**src/rtl/playfield_renderer_if.sv**
```systemverilog
// Pixel-stream and board-lookup bus between the video timing / board store
// (master) and the playfield renderer (slave).
interface playfield_renderer_if #(
    parameter int COLS = 10,
    parameter int ROWS = 20
);
    logic                    p_tick;
    logic                    visible;
    logic [9:0]              pixel_x;
    logic [9:0]              pixel_y;
    logic [$clog2(COLS)-1:0] cell_x;
    logic [$clog2(ROWS)-1:0] cell_y;
    logic [2:0]              cell_kind;
    logic                    grid_en;
    logic [ROWS-1:0]         row_flash;
    logic [11:0]             rgb;

    modport master (
        output p_tick, visible, pixel_x, pixel_y, cell_kind, grid_en, row_flash,
        input  cell_x, cell_y, rgb
    );

    modport slave (
        input  p_tick, visible, pixel_x, pixel_y, cell_kind, grid_en, row_flash,
        output cell_x, cell_y, rgb
    );
endinterface

```
**src/rtl/playfield_renderer.sv**
```systemverilog
// Two-stage playfield renderer: running counters locate the board cell for the
// current pixel (stage 1), then the looked-up cell kind is turned into a colour (stage 2).
module playfield_renderer #(
    parameter int          ORG_X        = 220,
    parameter int          ORG_Y        = 40,
    parameter int          CELL         = 20,
    parameter int          COLS         = 10,
    parameter int          ROWS         = 20,
    parameter logic [95:0] PALETTE      = {12'hF00, 12'h80C, 12'h0F3, 12'hFF0,
                                           12'hD90, 12'h04F, 12'h09D, 12'h000},
    parameter logic [11:0] BG_RGB       = 12'h111,
    parameter logic [11:0] GRID_RGB     = 12'h333,
    parameter logic [11:0] FLASH_RGB    = 12'hFFF,
    parameter int          FLASH_FRAMES = 8
) (
    input logic                 clk,
    input logic                 reset,
    playfield_renderer_if.slave bus
);
    localparam int CW = $clog2(COLS);
    localparam int RW = $clog2(ROWS);
    localparam int SW = $clog2(CELL);
    localparam int FW = $clog2(FLASH_FRAMES + 1);

    localparam logic [9:0]    X0         = 10'(ORG_X);
    localparam logic [9:0]    Y0         = 10'(ORG_Y);
    localparam logic [10:0]   X_END      = 11'(ORG_X + COLS * CELL);
    localparam logic [10:0]   Y_END      = 11'(ORG_Y + ROWS * CELL);
    localparam logic [SW-1:0] SUB_LAST   = SW'(CELL - 1);
    localparam logic [CW-1:0] COL_LAST   = CW'(COLS - 1);
    localparam logic [RW-1:0] ROW_LAST   = RW'(ROWS - 1);
    localparam logic [FW-1:0] FRAME_LAST = FW'(FLASH_FRAMES - 1);

    logic [SW-1:0] sub_x_q, sub_x_d, sub_y_q, sub_y_d;
    logic [CW-1:0] col_q, col_d, cell_x_q, cell_x_d;
    logic [RW-1:0] row_q, row_d, cell_y_q, cell_y_d;
    logic [FW-1:0] frame_q, frame_d;
    logic          blink_q, blink_d, synced_q, synced_d;
    logic          inside_q, inside_d, edge_x_q, edge_x_d, edge_y_q, edge_y_d;
    logic          flash_q, flash_d;
    logic [11:0]   rgb_q, rgb_d;

    logic          at_x0, at_org, at_frame, in_x, in_y;

    assign at_x0    = (bus.pixel_x == X0);
    assign at_org   = at_x0 && (bus.pixel_y == Y0);
    assign at_frame = (bus.pixel_x == '0) && (bus.pixel_y == '0);
    assign in_x     = ({1'b0, bus.pixel_x} >= {1'b0, X0}) && ({1'b0, bus.pixel_x} < X_END);
    assign in_y     = ({1'b0, bus.pixel_y} >= {1'b0, Y0}) && ({1'b0, bus.pixel_y} < Y_END);

    always_comb begin
        sub_x_d  = sub_x_q;
        col_d    = col_q;
        sub_y_d  = sub_y_q;
        row_d    = row_q;
        frame_d  = frame_q;
        blink_d  = blink_q;
        synced_d = synced_q;
        cell_x_d = cell_x_q;
        cell_y_d = cell_y_q;
        inside_d = inside_q;
        edge_x_d = edge_x_q;
        edge_y_d = edge_y_q;
        flash_d  = flash_q;
        rgb_d    = rgb_q;

        if (bus.p_tick) begin
            // Counters are advanced combinationally so stage 1 sees the values
            // belonging to the pixel presented on this very tick.
            if (at_x0) begin
                sub_x_d = '0;
                col_d   = '0;
            end else if (sub_x_q == SUB_LAST) begin
                sub_x_d = '0;
                if (col_q != COL_LAST) col_d = col_q + 1'b1;
            end else begin
                sub_x_d = sub_x_q + 1'b1;
            end

            if (at_org) begin
                sub_y_d = '0;
                row_d   = '0;
            end else if (at_x0) begin
                if (sub_y_q == SUB_LAST) begin
                    sub_y_d = '0;
                    if (row_q != ROW_LAST) row_d = row_q + 1'b1;
                end else begin
                    sub_y_d = sub_y_q + 1'b1;
                end
            end

            if (at_frame) begin
                if (frame_q == FRAME_LAST) begin
                    frame_d = '0;
                    blink_d = ~blink_q;
                end else begin
                    frame_d = frame_q + 1'b1;
                end
            end

            synced_d = synced_q | at_org;

            cell_x_d = col_d;
            cell_y_d = row_d;
            inside_d = in_x && in_y && bus.visible && synced_d;
            edge_x_d = (sub_x_d == '0);
            edge_y_d = (sub_y_d == '0);
            flash_d  = bus.row_flash[row_d];

            if (!inside_q)                              rgb_d = BG_RGB;
            else if (bus.grid_en && (edge_x_q || edge_y_q)) rgb_d = GRID_RGB;
            else if (flash_q && blink_q)                rgb_d = FLASH_RGB;
            else                                        rgb_d = PALETTE[int'(bus.cell_kind) * 12 +: 12];
        end
    end

    always_ff @(posedge clk) begin
        if (reset) begin
            sub_x_q  <= '0;
            col_q    <= '0;
            sub_y_q  <= '0;
            row_q    <= '0;
            frame_q  <= '0;
            blink_q  <= 1'b0;
            synced_q <= 1'b0;
            cell_x_q <= '0;
            cell_y_q <= '0;
            inside_q <= 1'b0;
            edge_x_q <= 1'b0;
            edge_y_q <= 1'b0;
            flash_q  <= 1'b0;
            rgb_q    <= '0;
        end else begin
            sub_x_q  <= sub_x_d;
            col_q    <= col_d;
            sub_y_q  <= sub_y_d;
            row_q    <= row_d;
            frame_q  <= frame_d;
            blink_q  <= blink_d;
            synced_q <= synced_d;
            cell_x_q <= cell_x_d;
            cell_y_q <= cell_y_d;
            inside_q <= inside_d;
            edge_x_q <= edge_x_d;
            edge_y_q <= edge_y_d;
            flash_q  <= flash_d;
            rgb_q    <= rgb_d;
        end
    end

    assign bus.cell_x = cell_x_q;
    assign bus.cell_y = cell_y_q;
    assign bus.rgb    = rgb_q;
endmodule

```
**src/flat_wrapper.sv**
```systemverilog
// flat-port wrapper written by rule: the top's interface ports become plain ports
module playfield_renderer_flat 
#(
    parameter int          ORG_X        = 220,
    parameter int          ORG_Y        = 40,
    parameter int          CELL         = 20,
    parameter int          COLS         = 10,
    parameter int          ROWS         = 20,
    parameter logic [95:0] PALETTE      = {12'hF00, 12'h80C, 12'h0F3, 12'hFF0,
                                           12'hD90, 12'h04F, 12'h09D, 12'h000},
    parameter logic [11:0] BG_RGB       = 12'h111,
    parameter logic [11:0] GRID_RGB     = 12'h333,
    parameter logic [11:0] FLASH_RGB    = 12'hFFF,
    parameter int          FLASH_FRAMES = 8
)
  (clk, reset, bus_p_tick, bus_visible, bus_pixel_x, bus_pixel_y, bus_cell_kind, bus_grid_en, bus_row_flash, bus_cell_x, bus_cell_y, bus_rgb);
  playfield_renderer_if #(.COLS(COLS), .ROWS(ROWS)) bus_i ();
  input logic clk;
  input logic reset;
  input wire logic [$bits(bus_i.p_tick)-1:0] bus_p_tick;
  input wire logic [$bits(bus_i.visible)-1:0] bus_visible;
  input wire logic [$bits(bus_i.pixel_x)-1:0] bus_pixel_x;
  input wire logic [$bits(bus_i.pixel_y)-1:0] bus_pixel_y;
  input wire logic [$bits(bus_i.cell_kind)-1:0] bus_cell_kind;
  input wire logic [$bits(bus_i.grid_en)-1:0] bus_grid_en;
  input wire logic [$bits(bus_i.row_flash)-1:0] bus_row_flash;
  output wire logic [$bits(bus_i.cell_x)-1:0] bus_cell_x;
  output wire logic [$bits(bus_i.cell_y)-1:0] bus_cell_y;
  output wire logic [$bits(bus_i.rgb)-1:0] bus_rgb;
  assign bus_i.p_tick = bus_p_tick;
  assign bus_i.visible = bus_visible;
  assign bus_i.pixel_x = bus_pixel_x;
  assign bus_i.pixel_y = bus_pixel_y;
  assign bus_i.cell_kind = bus_cell_kind;
  assign bus_i.grid_en = bus_grid_en;
  assign bus_i.row_flash = bus_row_flash;
  assign bus_cell_x = bus_i.cell_x;
  assign bus_cell_y = bus_i.cell_y;
  assign bus_rgb = bus_i.rgb;
  playfield_renderer #(.ORG_X(ORG_X), .ORG_Y(ORG_Y), .CELL(CELL), .COLS(COLS), .ROWS(ROWS), .PALETTE(PALETTE), .BG_RGB(BG_RGB), .GRID_RGB(GRID_RGB), .FLASH_RGB(FLASH_RGB), .FLASH_FRAMES(FLASH_FRAMES)) u_core (.clk(clk), .reset(reset), .bus(bus_i));
endmodule
```
**config.mk**
```make
export PLATFORM = ihp-sg13g2
export DESIGN_NAME = playfield_renderer_flat
export DESIGN_NICKNAME = d
export VERILOG_FILES = /design/src/rtl/playfield_renderer_if.sv /design/src/rtl/playfield_renderer.sv /design/src/flat_wrapper.sv
export SDC_FILE = /design/constraint.sdc
export NUM_CORES = 1
export LEC_CHECK = 0
export ABC_AREA = 0
export CAP_MARGIN = 20
export CORE_ASPECT_RATIO = 0.6
export CORE_UTILIZATION = 41
export DETAILED_ROUTE_END_ITERATION = 8
export DONT_BUFFER_PORTS = 1
export GPL_TIMING_DRIVEN = 0
export SYNTH_ARGS = -nofsm -noshare
export SYNTH_HDL_FRONTEND = slang
export SYNTH_SLANG_ARGS = --single-unit
export TNS_END_PERCENT = 20
```
**constraint.sdc**
```tcl
create_clock -name clk -period 1.6 [get_ports clk]
set_input_delay 0.16 -clock clk [delete_from_list [all_inputs] [get_ports clk]]
set_output_delay 0.16 -clock clk [all_outputs]
set_load 0.005 [all_outputs]
```
==> impl_metrics.xml, run 1 <==
<?xml version="1.0" encoding="UTF-8"?>
<metrics>
  <group name="clock_network">
    <metric name="clk_latency" unit="ns">0.23</metric>
    <metric name="cts_tree" unit="">built</metric>
    <metric name="hold_buf_cts" unit="">0</metric>
    <metric name="htreeDepth" unit="">3</metric>
    <metric name="root_buffer" unit="">sg13g2_buf_4</metric>
    <metric name="max_buffers_root_to_sink" unit="">2</metric>
    <metric name="clk_pin_slew_worst_paths" unit="ns">0.05</metric>
    <metric name="cts-buffers-inserted" unit="">9</metric>
    <metric name="tritoncts_num_sinks" unit="">40</metric>
  </group>
  <group name="power">
    <metric name="switching_share_of_power" unit="%">16.00</metric>
    <metric name="power.combinational.fraction" unit="%">5.2</metric>
    <metric name="pwr_density_cell" unit="nW/um^2">353.1</metric>
    <metric name="leakagePower" unit="nW">351.1</metric>
    <metric name="clock_power_share" unit="%">22.9</metric>
    <metric name="cell_internal_pwr" unit="mW">1.602</metric>
    <metric name="p_switching" unit="mW">0.3053</metric>
    <metric name="irDropWorstVdd" unit="V">0.002716</metric>
    <metric name="power_frac_seq" unit="%">71.9</metric>
  </group>
  <group name="sta">
    <metric name="clock_skew" unit="ns">0.006853</metric>
    <metric name="rsz0062_at_grt" unit="">true</metric>
    <metric name="timing.final.setup_violations" unit="">1</metric>
    <metric name="final_max_slew_viol_count" unit="">0</metric>
    <metric name="fmax" unit="MHz">609.6</metric>
    <metric name="final_hold_viol_count" unit="">0</metric>
    <metric name="worstMarginPinSlew" unit="ns">0.2929</metric>
    <metric name="fanout_violations" unit="">0</metric>
    <metric name="maxSlewHeadroom" unit="%">88.32</metric>
    <metric name="final.period_utilization" unit="%">102.5</metric>
    <metric name="final_worst_setup_slack" unit="ns">-0.04052</metric>
    <metric name="timing.final.crit_period" unit="ns">1.641</metric>
    <metric name="setup_tns" unit="ns">-0.04052</metric>
  </group>
  <group name="global_route">
    <metric name="antenna_found_initial" unit="">0</metric>
    <metric name="grt_start_max_net_pins" unit="">10</metric>
    <metric name="grt_first_pass_wirelength" unit="mm">16.81</metric>
    <metric name="grt_overflow_total" unit="">0</metric>
    <metric name="grt_pass1_vias" unit="">2533</metric>
    <metric name="grt_util_all_layers" unit="%">7.430</metric>
  </group>
  <group name="routing">
    <metric name="detail_route.wl_per_cell" unit="um">27.43</metric>
    <metric name="final_antenna_net_count" unit="">0</metric>
    <metric name="drt-vias-per-instance" unit="">6.295</metric>
    <metric name="route.detailed.drc" unit="">0</metric>
    <metric name="first_pass_iters" unit="">4</metric>
    <metric name="num_vias" unit="">2499</metric>
    <metric name="detailedRoute.firstIterationViolations" unit="">132</metric>
    <metric name="routed_wirelength" unit="mm">10.89</metric>
  </group>
  <group name="critical_path">
    <metric name="reg2regPathDepth" unit="">11</metric>
    <metric name="critical_path.reg2reg.endpoint" unit="">u_core.flash_q</metric>
    <metric name="regToRegSetupSlack" unit="ns">-0.04</metric>
    <metric name="timing.rr.start" unit="">u_core.sub_y_q[2]</metric>
    <metric name="timing.setup.critical_path_class" unit="">flip-flop to flip-flop</metric>
    <metric name="timing.critical_path.arrival" unit="ns">1.72</metric>
    <metric name="critical_path_required" unit="ns">1.68</metric>
    <metric name="timing.critical_path.mode_cell" unit="">sg13g2_buf_2</metric>
    <metric name="worstSetupStartpointType" unit="">flip-flop</metric>
    <metric name="timing.critical_path.slowest_cell_delay" unit="ns">0.20</metric>
    <metric name="worst_path_max_delay_cell" unit="">sg13g2_dfrbpq_2</metric>
    <metric name="critPathTopFamily" unit="">compound AO/OA/AOI/OAI gates</metric>
    <metric name="cp_num_buf_inv" unit="">3</metric>
    <metric name="critical_path_cell_count" unit="">11</metric>
    <metric name="cp-end-kind" unit="">flip-flop</metric>
    <metric name="path_cells" unit="">buf_8, nand3b_1, buf_2, nor2_2, nand3_1, a221oi_1, buf_2, mux4_1, mux2_1, a22oi_1, o21ai_1</metric>
    <metric name="largest_fanout_of_any_net_on_the_critical_path" unit="">4</metric>
  </group>
  <group name="layout">
    <metric name="fin_util" unit="%">49.93</metric>
    <metric name="post-route-cell-area" unit="sq um">5403</metric>
    <metric name="diodes" unit="">0</metric>
    <metric name="most_frequent_cells_in_the_layout" unit="">sg13g2_nor2_1 (43), sg13g2_tiehi (40), sg13g2_dfrbpq_1 (38), sg13g2_buf_1 (36), sg13g2_a21oi_1 (31)</metric>
    <metric name="syn_to_final_growth" unit="%">16.97</metric>
    <metric name="drive_above_1_share" unit="%">9.068</metric>
    <metric name="final_cells" unit="">397</metric>
    <metric name="layout.cells.most_common" unit="">sg13g2_nor2_1</metric>
    <metric name="num-nets-final" unit="">447</metric>
  </group>
  <group name="synthesis">
    <metric name="main_flop_type_after_synthesis" unit="">sg13g2_dfrbpq_1</metric>
    <metric name="yosysWarnings" unit="">1</metric>
    <metric name="post_synth_inst_count" unit="">318</metric>
    <metric name="yosys-top-cells-area" unit="">sg13g2_dfrbpq_1 (42%), sg13g2_nor2_1 (7.1%), sg13g2_a21oi_1 (6.5%)</metric>
    <metric name="yosys.area.top_type" unit="">sg13g2_dfrbpq_1</metric>
    <metric name="netlist.area_leader.share" unit="%">42.42</metric>
    <metric name="seq_area_frac_synth" unit="%">42.42</metric>
    <metric name="synth.cell_area" unit="sq um">4619</metric>
    <metric name="register_bit_count_reported_by_yosys" unit="">40</metric>
    <metric name="syn_avg_cell_area" unit="sq um">14.53</metric>
    <metric name="synth.lib_cells_used.distinct" unit="">29</metric>
  </group>
  <group name="worst_hold_path">
    <metric name="hold_path_class" unit="">input pin to flip-flop</metric>
    <metric name="hp-start" unit="">bus_cell_kind[0]</metric>
    <metric name="whs_path_depth" unit="">3</metric>
    <metric name="timing.hold.worst_endpoint" unit="">u_core.bus.rgb[11]</metric>
  </group>
  <group name="placed_design">
    <metric name="io_buffers" unit="">0</metric>
    <metric name="place_worst_setup_slack" unit="ns">-0.4765</metric>
    <metric name="hpwl" unit="mm">8.371</metric>
    <metric name="placedCellCount" unit="">370</metric>
    <metric name="gp_congestion" unit="">0.4934</metric>
    <metric name="placedInstanceArea" unit="sq um">4997</metric>
  </group>
  <group name="status">
    <metric name="outcome" unit="">finished with violations</metric>
    <metric name="violations" unit="">setup timing</metric>
  </group>
  <group name="flow_run">
    <metric name="max_cap_violations" unit="">0</metric>
  </group>
  <group name="die">
    <metric name="top_level_ports" unit="">69</metric>
    <metric name="core" unit="sq um">10820</metric>
    <metric name="die_area" unit="sq um">20170</metric>
    <metric name="initial_utilization" unit="%">42.69</metric>
    <metric name="die_w" unit="um">172.0</metric>
    <metric name="die_h" unit="um">117.2</metric>
    <metric name="row_count" unit="">21</metric>
    <metric name="taps" unit="">0</metric>
  </group>
</metrics>
[layout make-up]
cell class,count,area [sq um]
fill,655,5418
multi-input combinational,243,2520
sequential,40,1963
timing repair buffer,33,295.7
tie,40,290.3
clock buffer,9,130.6
buffer,14,105.2
inverter,18,97.98
[synthesized netlist by cell type, drive strengths merged (3+ instances only)]
| master | n |
|---|---|
| nor2 | 45 |
| dfrbpq | 40 |
| a21oi | 33 |
| o21ai | 27 |
| nand2 | 19 |
| nand3 | 19 |
| inv | 18 |
| buf | 16 |
| a22oi | 14 |
| nand4 | 12 |
| nand2b | 10 |
| nor3 | 10 |
| nor4 | 9 |
| and2 | 6 |
| mux2 | 5 |
| mux4 | 4 |
| nor2b | 4 |
| or2 | 4 |
| a221oi | 3 |
| and3 | 3 |
| nand3b | 3 |
| or3 | 3 |
| xnor2 | 3 |
| xor2 | 3 |
[layer usage]
metal / track usage, % / up-vias / wire length (um)
Metal1: - / 1290 / -
Metal2: 16.32 / 1153 / 5003
Metal3: 13.57 / 56 / 5609
Metal4: 0.02220 / 0 / 278
Metal5: 0 / - / 0
[logic make-up after synthesis]
family          synth area share [%]
xor+xnor                       1.886
buf+inv                        4.635
other cells                   0.1571
simple gates                   29.07
compound gates                 16.57
flops                          42.42
mux                            5.264
[tightest hold or removal path, cell delays in order]
cell            delay (ns)
sg13g2_o21ai_1        0.05
sg13g2_a22oi_1        0.06
sg13g2_nor2_1         0.04
[sequential cells by signal (all words and copies together) (netlist names)]
register and cells:
u_core.edge_x_q 1, u_core.bus.rgb 11, u_core.inside_q 1, u_core.bus.cell_x 4, u_core.sub_x_q 5, u_core.synced_q 1
u_core.sub_y_q 5, u_core.flash_q 1, u_core.blink_q 1, u_core.edge_y_q 1, u_core.bus.cell_y 5, u_core.frame_q 4
[power groups by stage]
stage / Sequential [mW] / Clock [mW] / Combinational (mW)
6_report: 1.37 / 0.437 / 0.100
5_1_grt: 1.37 / 0.488 / 0.114
4_1_cts: 1.37 / 0.446 / 0.0992
3_5_place_dp: 1.39 / 0 / 0.0982
3_3_place_gp: 1.39 / 0 / 0.0915
2_1_floorplan: 1.38 / 0 / 0.0697
[through the flow]
step	power [mW]	hold slack, ns
final	1.908	0.1196
after global placement	1.480	0.2709
after CTS	1.917	0.1067
after global routing	1.974	0.1112
after floorplan	1.454	0.2574
after detailed placement	1.487	0.2760
[worst max path at each step]
stage                           start              to
floorplan              bus_pixel_x[8]  u_core.flash_q
global placement       bus_pixel_x[8]  u_core.flash_q
detailed placement     bus_pixel_x[8]  u_core.flash_q
CTS                 u_core.sub_y_q[2]  u_core.flash_q
global route        u_core.sub_y_q[2]  u_core.flash_q
finish              u_core.sub_y_q[2]  u_core.flash_q
[repair_timing]
item / CTS / global route
setup buffers: 19 / 1
pin swaps: 13 / 8
gates resized for setup: 19 / 2
setup endpoints to repair: 2 / 2
Note: power is estimated with default switching activity, not from simulation.
==> run 2, diff against run 1 <==
SKIP_LAST_GASP = 1   (was unset)
==> impl_metrics.xml, run 2 (synthesis results as in run 1) <==
<?xml version="1.0" encoding="UTF-8"?>
<metrics>
  <group name="status">
    <metric name="outcome" unit="">finished with violations</metric>
    <metric name="violations" unit="">setup timing</metric>
  </group>
  <group name="layout">
    <metric name="final_cells" unit="">397</metric>
    <metric name="fillerInstances" unit="">656</metric>
    <metric name="max_ffs_per_register" unit="">11</metric>
    <metric name="num-nets-final" unit="">447</metric>
    <metric name="diodes" unit="">0</metric>
    <metric name="multi_input_area" unit="sq um">2515</metric>
    <metric name="post-route-cell-area" unit="sq um">5398</metric>
    <metric name="drive_above_1_share" unit="%">8.816</metric>
    <metric name="register_area" unit="sq um">1963</metric>
    <metric name="syn_to_final_growth" unit="%">16.85</metric>
    <metric name="layout.cells.most_common" unit="">sg13g2_nor2_1</metric>
    <metric name="most_frequent_cells_in_the_layout" unit="">sg13g2_nor2_1 (43), sg13g2_tiehi (40), sg13g2_dfrbpq_1 (38), sg13g2_buf_1 (36), sg13g2_a21oi_1 (32)</metric>
  </group>
  <group name="critical_path">
    <metric name="worst_path_max_delay_cell" unit="">sg13g2_dfrbpq_2</metric>
    <metric name="critical_path_required" unit="ns">1.68</metric>
    <metric name="timing.critical_path.slowest_cell_delay" unit="ns">0.20</metric>
    <metric name="timing.critical_path.mode_cell" unit="">sg13g2_buf_2</metric>
    <metric name="timing.setup.critical_path_class" unit="">flip-flop to flip-flop</metric>
    <metric name="worstSetupStartpointType" unit="">flip-flop</metric>
    <metric name="critPathTopFamily" unit="">compound AO/OA/AOI/OAI gates</metric>
    <metric name="cp-end-kind" unit="">flip-flop</metric>
    <metric name="cp_num_buf_inv" unit="">3</metric>
    <metric name="path_cells" unit="">buf_8, nand3b_1, buf_2, nor2_2, nand3_1, a221oi_1, buf_2, mux4_1, mux2_1, a22oi_1, o21ai_1</metric>
    <metric name="timing.critical_path.arrival" unit="ns">1.72</metric>
    <metric name="largest_fanout_of_any_net_on_the_critical_path" unit="">4</metric>
  </group>
  <group name="placed_design">
    <metric name="placedInstanceArea" unit="sq um">4997</metric>
    <metric name="placedCellCount" unit="">370</metric>
    <metric name="hpwl" unit="mm">8.371</metric>
    <metric name="io_buffers" unit="">0</metric>
    <metric name="gp_congestion" unit="">0.4934</metric>
  </group>
  <group name="clock_network">
    <metric name="root_buffer" unit="">sg13g2_buf_4</metric>
    <metric name="clk_latency" unit="ns">0.23</metric>
    <metric name="htreeDepth" unit="">3</metric>
    <metric name="hold_buf_cts" unit="">0</metric>
    <metric name="clk_pin_slew_worst_paths" unit="ns">0.05</metric>
    <metric name="max_buffers_root_to_sink" unit="">2</metric>
    <metric name="tritoncts_num_sinks" unit="">40</metric>
    <metric name="cts-buffers-inserted" unit="">9</metric>
    <metric name="cts_tree" unit="">built</metric>
  </group>
  <group name="routing">
    <metric name="wl_metal3" unit="mm">5.501</metric>
    <metric name="detail_route.wl_per_cell" unit="um">27.42</metric>
    <metric name="detailedRoute.firstIterationViolations" unit="">150</metric>
    <metric name="metal2Wirelength" unit="mm">5.047</metric>
    <metric name="routed_wirelength" unit="mm">10.89</metric>
    <metric name="route.detailed.drc" unit="">0</metric>
    <metric name="drt-vias-per-instance" unit="">6.277</metric>
    <metric name="first_pass_iters" unit="">4</metric>
    <metric name="num_vias" unit="">2492</metric>
    <metric name="routed-wl-metal4" unit="um">314</metric>
    <metric name="final_antenna_net_count" unit="">0</metric>
  </group>
  <group name="die">
    <metric name="core" unit="sq um">10820</metric>
    <metric name="die_area" unit="sq um">20170</metric>
    <metric name="row_count" unit="">21</metric>
    <metric name="die_h" unit="um">117.2</metric>
    <metric name="top_level_ports" unit="">69</metric>
    <metric name="taps" unit="">0</metric>
    <metric name="initial_utilization" unit="%">42.69</metric>
    <metric name="die_w" unit="um">172.0</metric>
  </group>
  <group name="sta">
    <metric name="timing.final.crit_period" unit="ns">1.643</metric>
    <metric name="maxSlewHeadroom" unit="%">88.39</metric>
    <metric name="rsz0062_at_grt" unit="">true</metric>
    <metric name="final_max_slew_viol_count" unit="">0</metric>
    <metric name="setup_tns" unit="ns">-0.04255</metric>
    <metric name="final_worst_setup_slack" unit="ns">-0.04255</metric>
    <metric name="timing.final.setup_violations" unit="">1</metric>
    <metric name="fanout_violations" unit="">0</metric>
    <metric name="final_hold_viol_count" unit="">0</metric>
    <metric name="worstMarginPinSlew" unit="ns">0.2911</metric>
    <metric name="fin_worst_hold_slack" unit="ns">0.1246</metric>
    <metric name="fmax" unit="MHz">608.8</metric>
    <metric name="final.period_utilization" unit="%">102.7</metric>
    <metric name="clock_skew" unit="ns">0.005877</metric>
  </group>
  <group name="global_route">
    <metric name="grt_overflow_total" unit="">0</metric>
    <metric name="grt_pass1_vias" unit="">2533</metric>
    <metric name="grt_util_all_layers" unit="%">7.430</metric>
    <metric name="grt_first_pass_wirelength" unit="mm">16.81</metric>
    <metric name="grt_start_max_net_pins" unit="">10</metric>
    <metric name="antenna_found_initial" unit="">0</metric>
  </group>
  <group name="power">
    <metric name="irDropWorstVdd" unit="V">0.002728</metric>
    <metric name="leakagePower" unit="nW">351.3</metric>
    <metric name="design_power_total" unit="mW">1.904</metric>
    <metric name="pwr_density_cell" unit="nW/um^2">352.8</metric>
  </group>
  <group name="flow_run">
    <metric name="max_cap_violations" unit="">0</metric>
  </group>
  <group name="worst_hold_path">
    <metric name="hold_path_class" unit="">input pin to flip-flop</metric>
  </group>
</metrics>
## run 2: changes by cell type in the layout (fill, tap and decap cells not counted)
cell / delta
sg13g2_a21oi_1: +1
sg13g2_a21oi_2: -1
## run 2: through the flow
step	util (%)	setup slack, ns
4_1_cts	49.77	0.004248
3_3_place_gp	45.31	-0.4516
5_1_grt	49.88	-0.1850
2_1_floorplan	-	-0.05819
3_5_place_dp	46.18	-0.4765
6_report	49.88	-0.04255
## run 2: final cells by class
| class | count | share of cell area (%) |
|---|---|---|
| multi-input combinational | 243 | 46.59 |
| sequential | 40 | 36.37 |
| timing repair buffer | 33 | 5.479 |
| tie | 40 | 5.378 |
| clock buffer | 9 | 2.420 |
| buffer | 14 | 1.950 |
| inverter | 18 | 1.815 |
## run 2: routing by layer
metal	share of wire, %	GRT usage [%]
Metal5	0.19	0
Metal4	2.9	0.02220
Metal3	51	13.57
Metal2	46	16.32
## run 2: what timing repair did
| item | 4_1_cts | 5_1_grt |
|---|---|---|
| setup buffers | 19 | 1 |
| pin swaps | 13 | 5 |
| setup endpoints to repair | 2 | 2 |
| resized for setup | 19 | 1 |
## run 2: report_power, final
group	switching, mW	total (mW)	internal (mW)
clock	0.226	0.432	0.206
combinational	0.0678	0.101	0.0327
sequential	0.00795	1.37	1.36
## run 2: path summary, 6_finish.rpt
path	from	endpoint	depth (start not counted)	slack (ns)
worst max register to register	u_core.sub_y_q[2]	u_core.flash_q	11	-0.04
worst max-delay path	u_core.sub_y_q[2]	u_core.flash_q	11	-0.04
worst min-delay path	bus_cell_kind[0]	u_core.bus.rgb[11]	3	0.12
worst min register to register	u_core.synced_q	u_core.synced_q	2	0.29
## run 2: worst reg2reg max path: stages, from the launching register on
cell	delay (ns)
sg13g2_dfrbpq_2	0.20
sg13g2_buf_8	0.07
sg13g2_nand3b_1	0.12
sg13g2_buf_2	0.11
sg13g2_nor2_2	0.10
sg13g2_nand3_1	0.12
sg13g2_a221oi_1	0.17
sg13g2_buf_2	0.14
sg13g2_mux4_1	0.15
sg13g2_mux2_1	0.13
sg13g2_a22oi_1	0.09
sg13g2_o21ai_1	0.10
==> run 3, diff against run 2 <==
CORE_UTILIZATION = 57   (was 41)
PLACE_DENSITY = 0.78   (was unset)
clock period = 1.5 ns   (was 1.6 ns; I/O delays follow)
==> impl_metrics.xml, run 3 (synthesis results as in run 1) <==
<?xml version="1.0" encoding="UTF-8"?>
<metrics>
  <group name="status">
    <metric name="outcome" unit="">finished with violations</metric>
    <metric name="violations" unit="">setup timing</metric>
  </group>
  <group name="die">
    <metric name="row_count" unit="">18</metric>
    <metric name="die_h" unit="um">104.7</metric>
    <metric name="initial_utilization" unit="%">58.69</metric>
    <metric name="core" unit="sq um">7871</metric>
    <metric name="die_area" unit="sq um">15840</metric>
    <metric name="taps" unit="">0</metric>
    <metric name="top_level_ports" unit="">69</metric>
    <metric name="die_w" unit="um">151.2</metric>
  </group>
  <group name="routing">
    <metric name="detailedRoute.firstIterationViolations" unit="">164</metric>
    <metric name="metal2Wirelength" unit="mm">5.104</metric>
    <metric name="wl_metal3" unit="mm">4.859</metric>
    <metric name="first_pass_iters" unit="">4</metric>
    <metric name="routed-wl-metal4" unit="um">609</metric>
    <metric name="routed_wirelength" unit="mm">10.63</metric>
    <metric name="num_vias" unit="">2535</metric>
    <metric name="drt-vias-per-instance" unit="">6.434</metric>
    <metric name="detail_route.wl_per_cell" unit="um">26.98</metric>
    <metric name="final_antenna_net_count" unit="">0</metric>
    <metric name="route.detailed.drc" unit="">0</metric>
  </group>
  <group name="power">
    <metric name="power.combinational.fraction" unit="%">5.2</metric>
    <metric name="power_frac_seq" unit="%">72.4</metric>
    <metric name="clock_power_share" unit="%">22.4</metric>
    <metric name="leakagePower" unit="nW">174.8</metric>
    <metric name="p_switching" unit="mW">0.3112</metric>
    <metric name="switching_share_of_power" unit="%">15.40</metric>
    <metric name="irDropWorstVdd" unit="V">0.004035</metric>
    <metric name="cell_internal_pwr" unit="mW">1.710</metric>
    <metric name="design_power_total" unit="mW">2.021</metric>
    <metric name="pwr_density_cell" unit="nW/um^2">375.1</metric>
  </group>
  <group name="clock_network">
    <metric name="clk_latency" unit="ns">0.23</metric>
    <metric name="max_buffers_root_to_sink" unit="">2</metric>
    <metric name="htreeDepth" unit="">3</metric>
    <metric name="cts-buffers-inserted" unit="">9</metric>
    <metric name="clk_pin_slew_worst_paths" unit="ns">0.04</metric>
    <metric name="tritoncts_num_sinks" unit="">40</metric>
    <metric name="root_buffer" unit="">sg13g2_buf_4</metric>
    <metric name="cts_tree" unit="">built</metric>
  </group>
  <group name="layout">
    <metric name="most_frequent_cells_in_the_layout" unit="">sg13g2_nor2_1 (44), sg13g2_tiehi (40), sg13g2_buf_1 (36), sg13g2_dfrbpq_1 (36), sg13g2_a21oi_1 (31)</metric>
    <metric name="fin_util" unit="%">68.46</metric>
    <metric name="drive_above_1_share" unit="%">8.376</metric>
    <metric name="fillerInstances" unit="">397</metric>
    <metric name="num-nets-final" unit="">444</metric>
    <metric name="layout.cells.most_common" unit="">sg13g2_nor2_1</metric>
    <metric name="register_area" unit="sq um">1967</metric>
    <metric name="diodes" unit="">0</metric>
    <metric name="multi_input_area" unit="sq um">2509</metric>
    <metric name="post-route-cell-area" unit="sq um">5389</metric>
    <metric name="syn_to_final_growth" unit="%">16.65</metric>
    <metric name="max_ffs_per_register" unit="">11</metric>
  </group>
  <group name="critical_path">
    <metric name="cp-end-kind" unit="">flip-flop</metric>
    <metric name="timing.critical_path.arrival" unit="ns">1.67</metric>
    <metric name="regToRegSetupSlack" unit="ns">-0.08</metric>
    <metric name="critical_path_required" unit="ns">1.60</metric>
    <metric name="timing.setup.critical_path_class" unit="">flip-flop to flip-flop</metric>
    <metric name="largest_fanout_of_any_net_on_the_critical_path" unit="">6</metric>
    <metric name="worstSetupStartpointType" unit="">flip-flop</metric>
  </group>
  <group name="sta">
    <metric name="timing.final.crit_period" unit="ns">1.575</metric>
    <metric name="final_worst_setup_slack" unit="ns">-0.07519</metric>
    <metric name="fmax" unit="MHz">634.8</metric>
    <metric name="final.period_utilization" unit="%">105.0</metric>
    <metric name="maxSlewHeadroom" unit="%">88.24</metric>
    <metric name="final_max_slew_viol_count" unit="">0</metric>
    <metric name="final_hold_viol_count" unit="">0</metric>
    <metric name="rsz0062_at_grt" unit="">true</metric>
    <metric name="timing.final.setup_violations" unit="">1</metric>
    <metric name="clock_skew" unit="ns">0.003764</metric>
    <metric name="fanout_violations" unit="">0</metric>
    <metric name="fin_worst_hold_slack" unit="ns">0.1103</metric>
    <metric name="worstMarginPinSlew" unit="ns">0.2948</metric>
    <metric name="setup_tns" unit="ns">-0.07519</metric>
  </group>
  <group name="placed_design">
    <metric name="gp_congestion" unit="">0.5472</metric>
    <metric name="placedInstanceArea" unit="sq um">4997</metric>
    <metric name="io_buffers" unit="">0</metric>
    <metric name="hpwl" unit="mm">8.019</metric>
  </group>
  <group name="global_route">
    <metric name="grt_pass1_vias" unit="">2552</metric>
    <metric name="grt_start_max_net_pins" unit="">10</metric>
    <metric name="grt_first_pass_wirelength" unit="mm">16.60</metric>
    <metric name="grt_overflow_total" unit="">0</metric>
    <metric name="grt_util_all_layers" unit="%">9.369</metric>
    <metric name="antenna_found_initial" unit="">0</metric>
  </group>
  <group name="worst_hold_path">
    <metric name="hold_path_class" unit="">input pin to flip-flop</metric>
  </group>
  <group name="flow_run">
    <metric name="max_cap_violations" unit="">0</metric>
  </group>
</metrics>
run 3: layout make-up:
class	count	share of cell area (%)
multi-input combinational	243	46.57
sequential	40	36.50
tie	40	5.387
timing repair buffer	30	5.253
clock buffer	9	2.424
buffer	14	2.054
inverter	18	1.818
run 3: worst paths after layout:
kind | startpoint | end | cells after the start
max | u_core.sub_y_q[2] | u_core.flash_q | 11
min reg2reg | u_core.synced_q | u_core.synced_q | 2
min | bus_cell_kind[0] | u_core.bus.rgb[11] | 3
max reg2reg | u_core.sub_y_q[2] | u_core.flash_q | 11
run 3: worst max-delay path: stages, from the launching register on:
cell,delay [ns]
sg13g2_dfrbpq_2,0.20
sg13g2_buf_8,0.08
sg13g2_nand3b_1,0.14
sg13g2_buf_1,0.11
sg13g2_nor3_2,0.09
sg13g2_a21oi_1,0.08
sg13g2_o21ai_1,0.10
sg13g2_buf_4,0.14
sg13g2_mux2_1,0.17
sg13g2_mux4_1,0.19
sg13g2_a22oi_1,0.09
sg13g2_o21ai_1,0.06
run 3: routing by layer:
layer / share of wire, % / vias to the layer above / track usage (%)
Metal1: - / 1284 / -
Metal2: 48 / 1136 / 22.88
Metal3: 46 / 106 / 15.30
Metal4: 5.7 / 9 / 0.4829
Metal5: 0.52 / - / 0
run 3: metrics by stage:
stage | setup slack [ns] | instances
2_1_floorplan | -0.1482 | 357
3_3_place_gp | -0.3972 | 357
3_5_place_dp | -0.4636 | 370
4_1_cts | -0.03437 | 392
5_1_grt | -0.1569 | 394
6_report | -0.07519 | 394
run 3: power groups by stage:
stage	registers (mW)	logic, mW	clock network (mW)
after CTS	1.46	0.103	0.470
after global placement	1.48	0.0944	0
final	1.46	0.105	0.453
after global routing	1.46	0.118	0.505
after detailed placement	1.48	0.102	0
after floorplan	1.48	0.0743	0
run 3: what timing repair did:
action                     CTS  global route
pin swaps                   13             4
hold buffers                 0             0
resized for setup           20             2
setup endpoints to repair    4             6
setup buffers               15             2
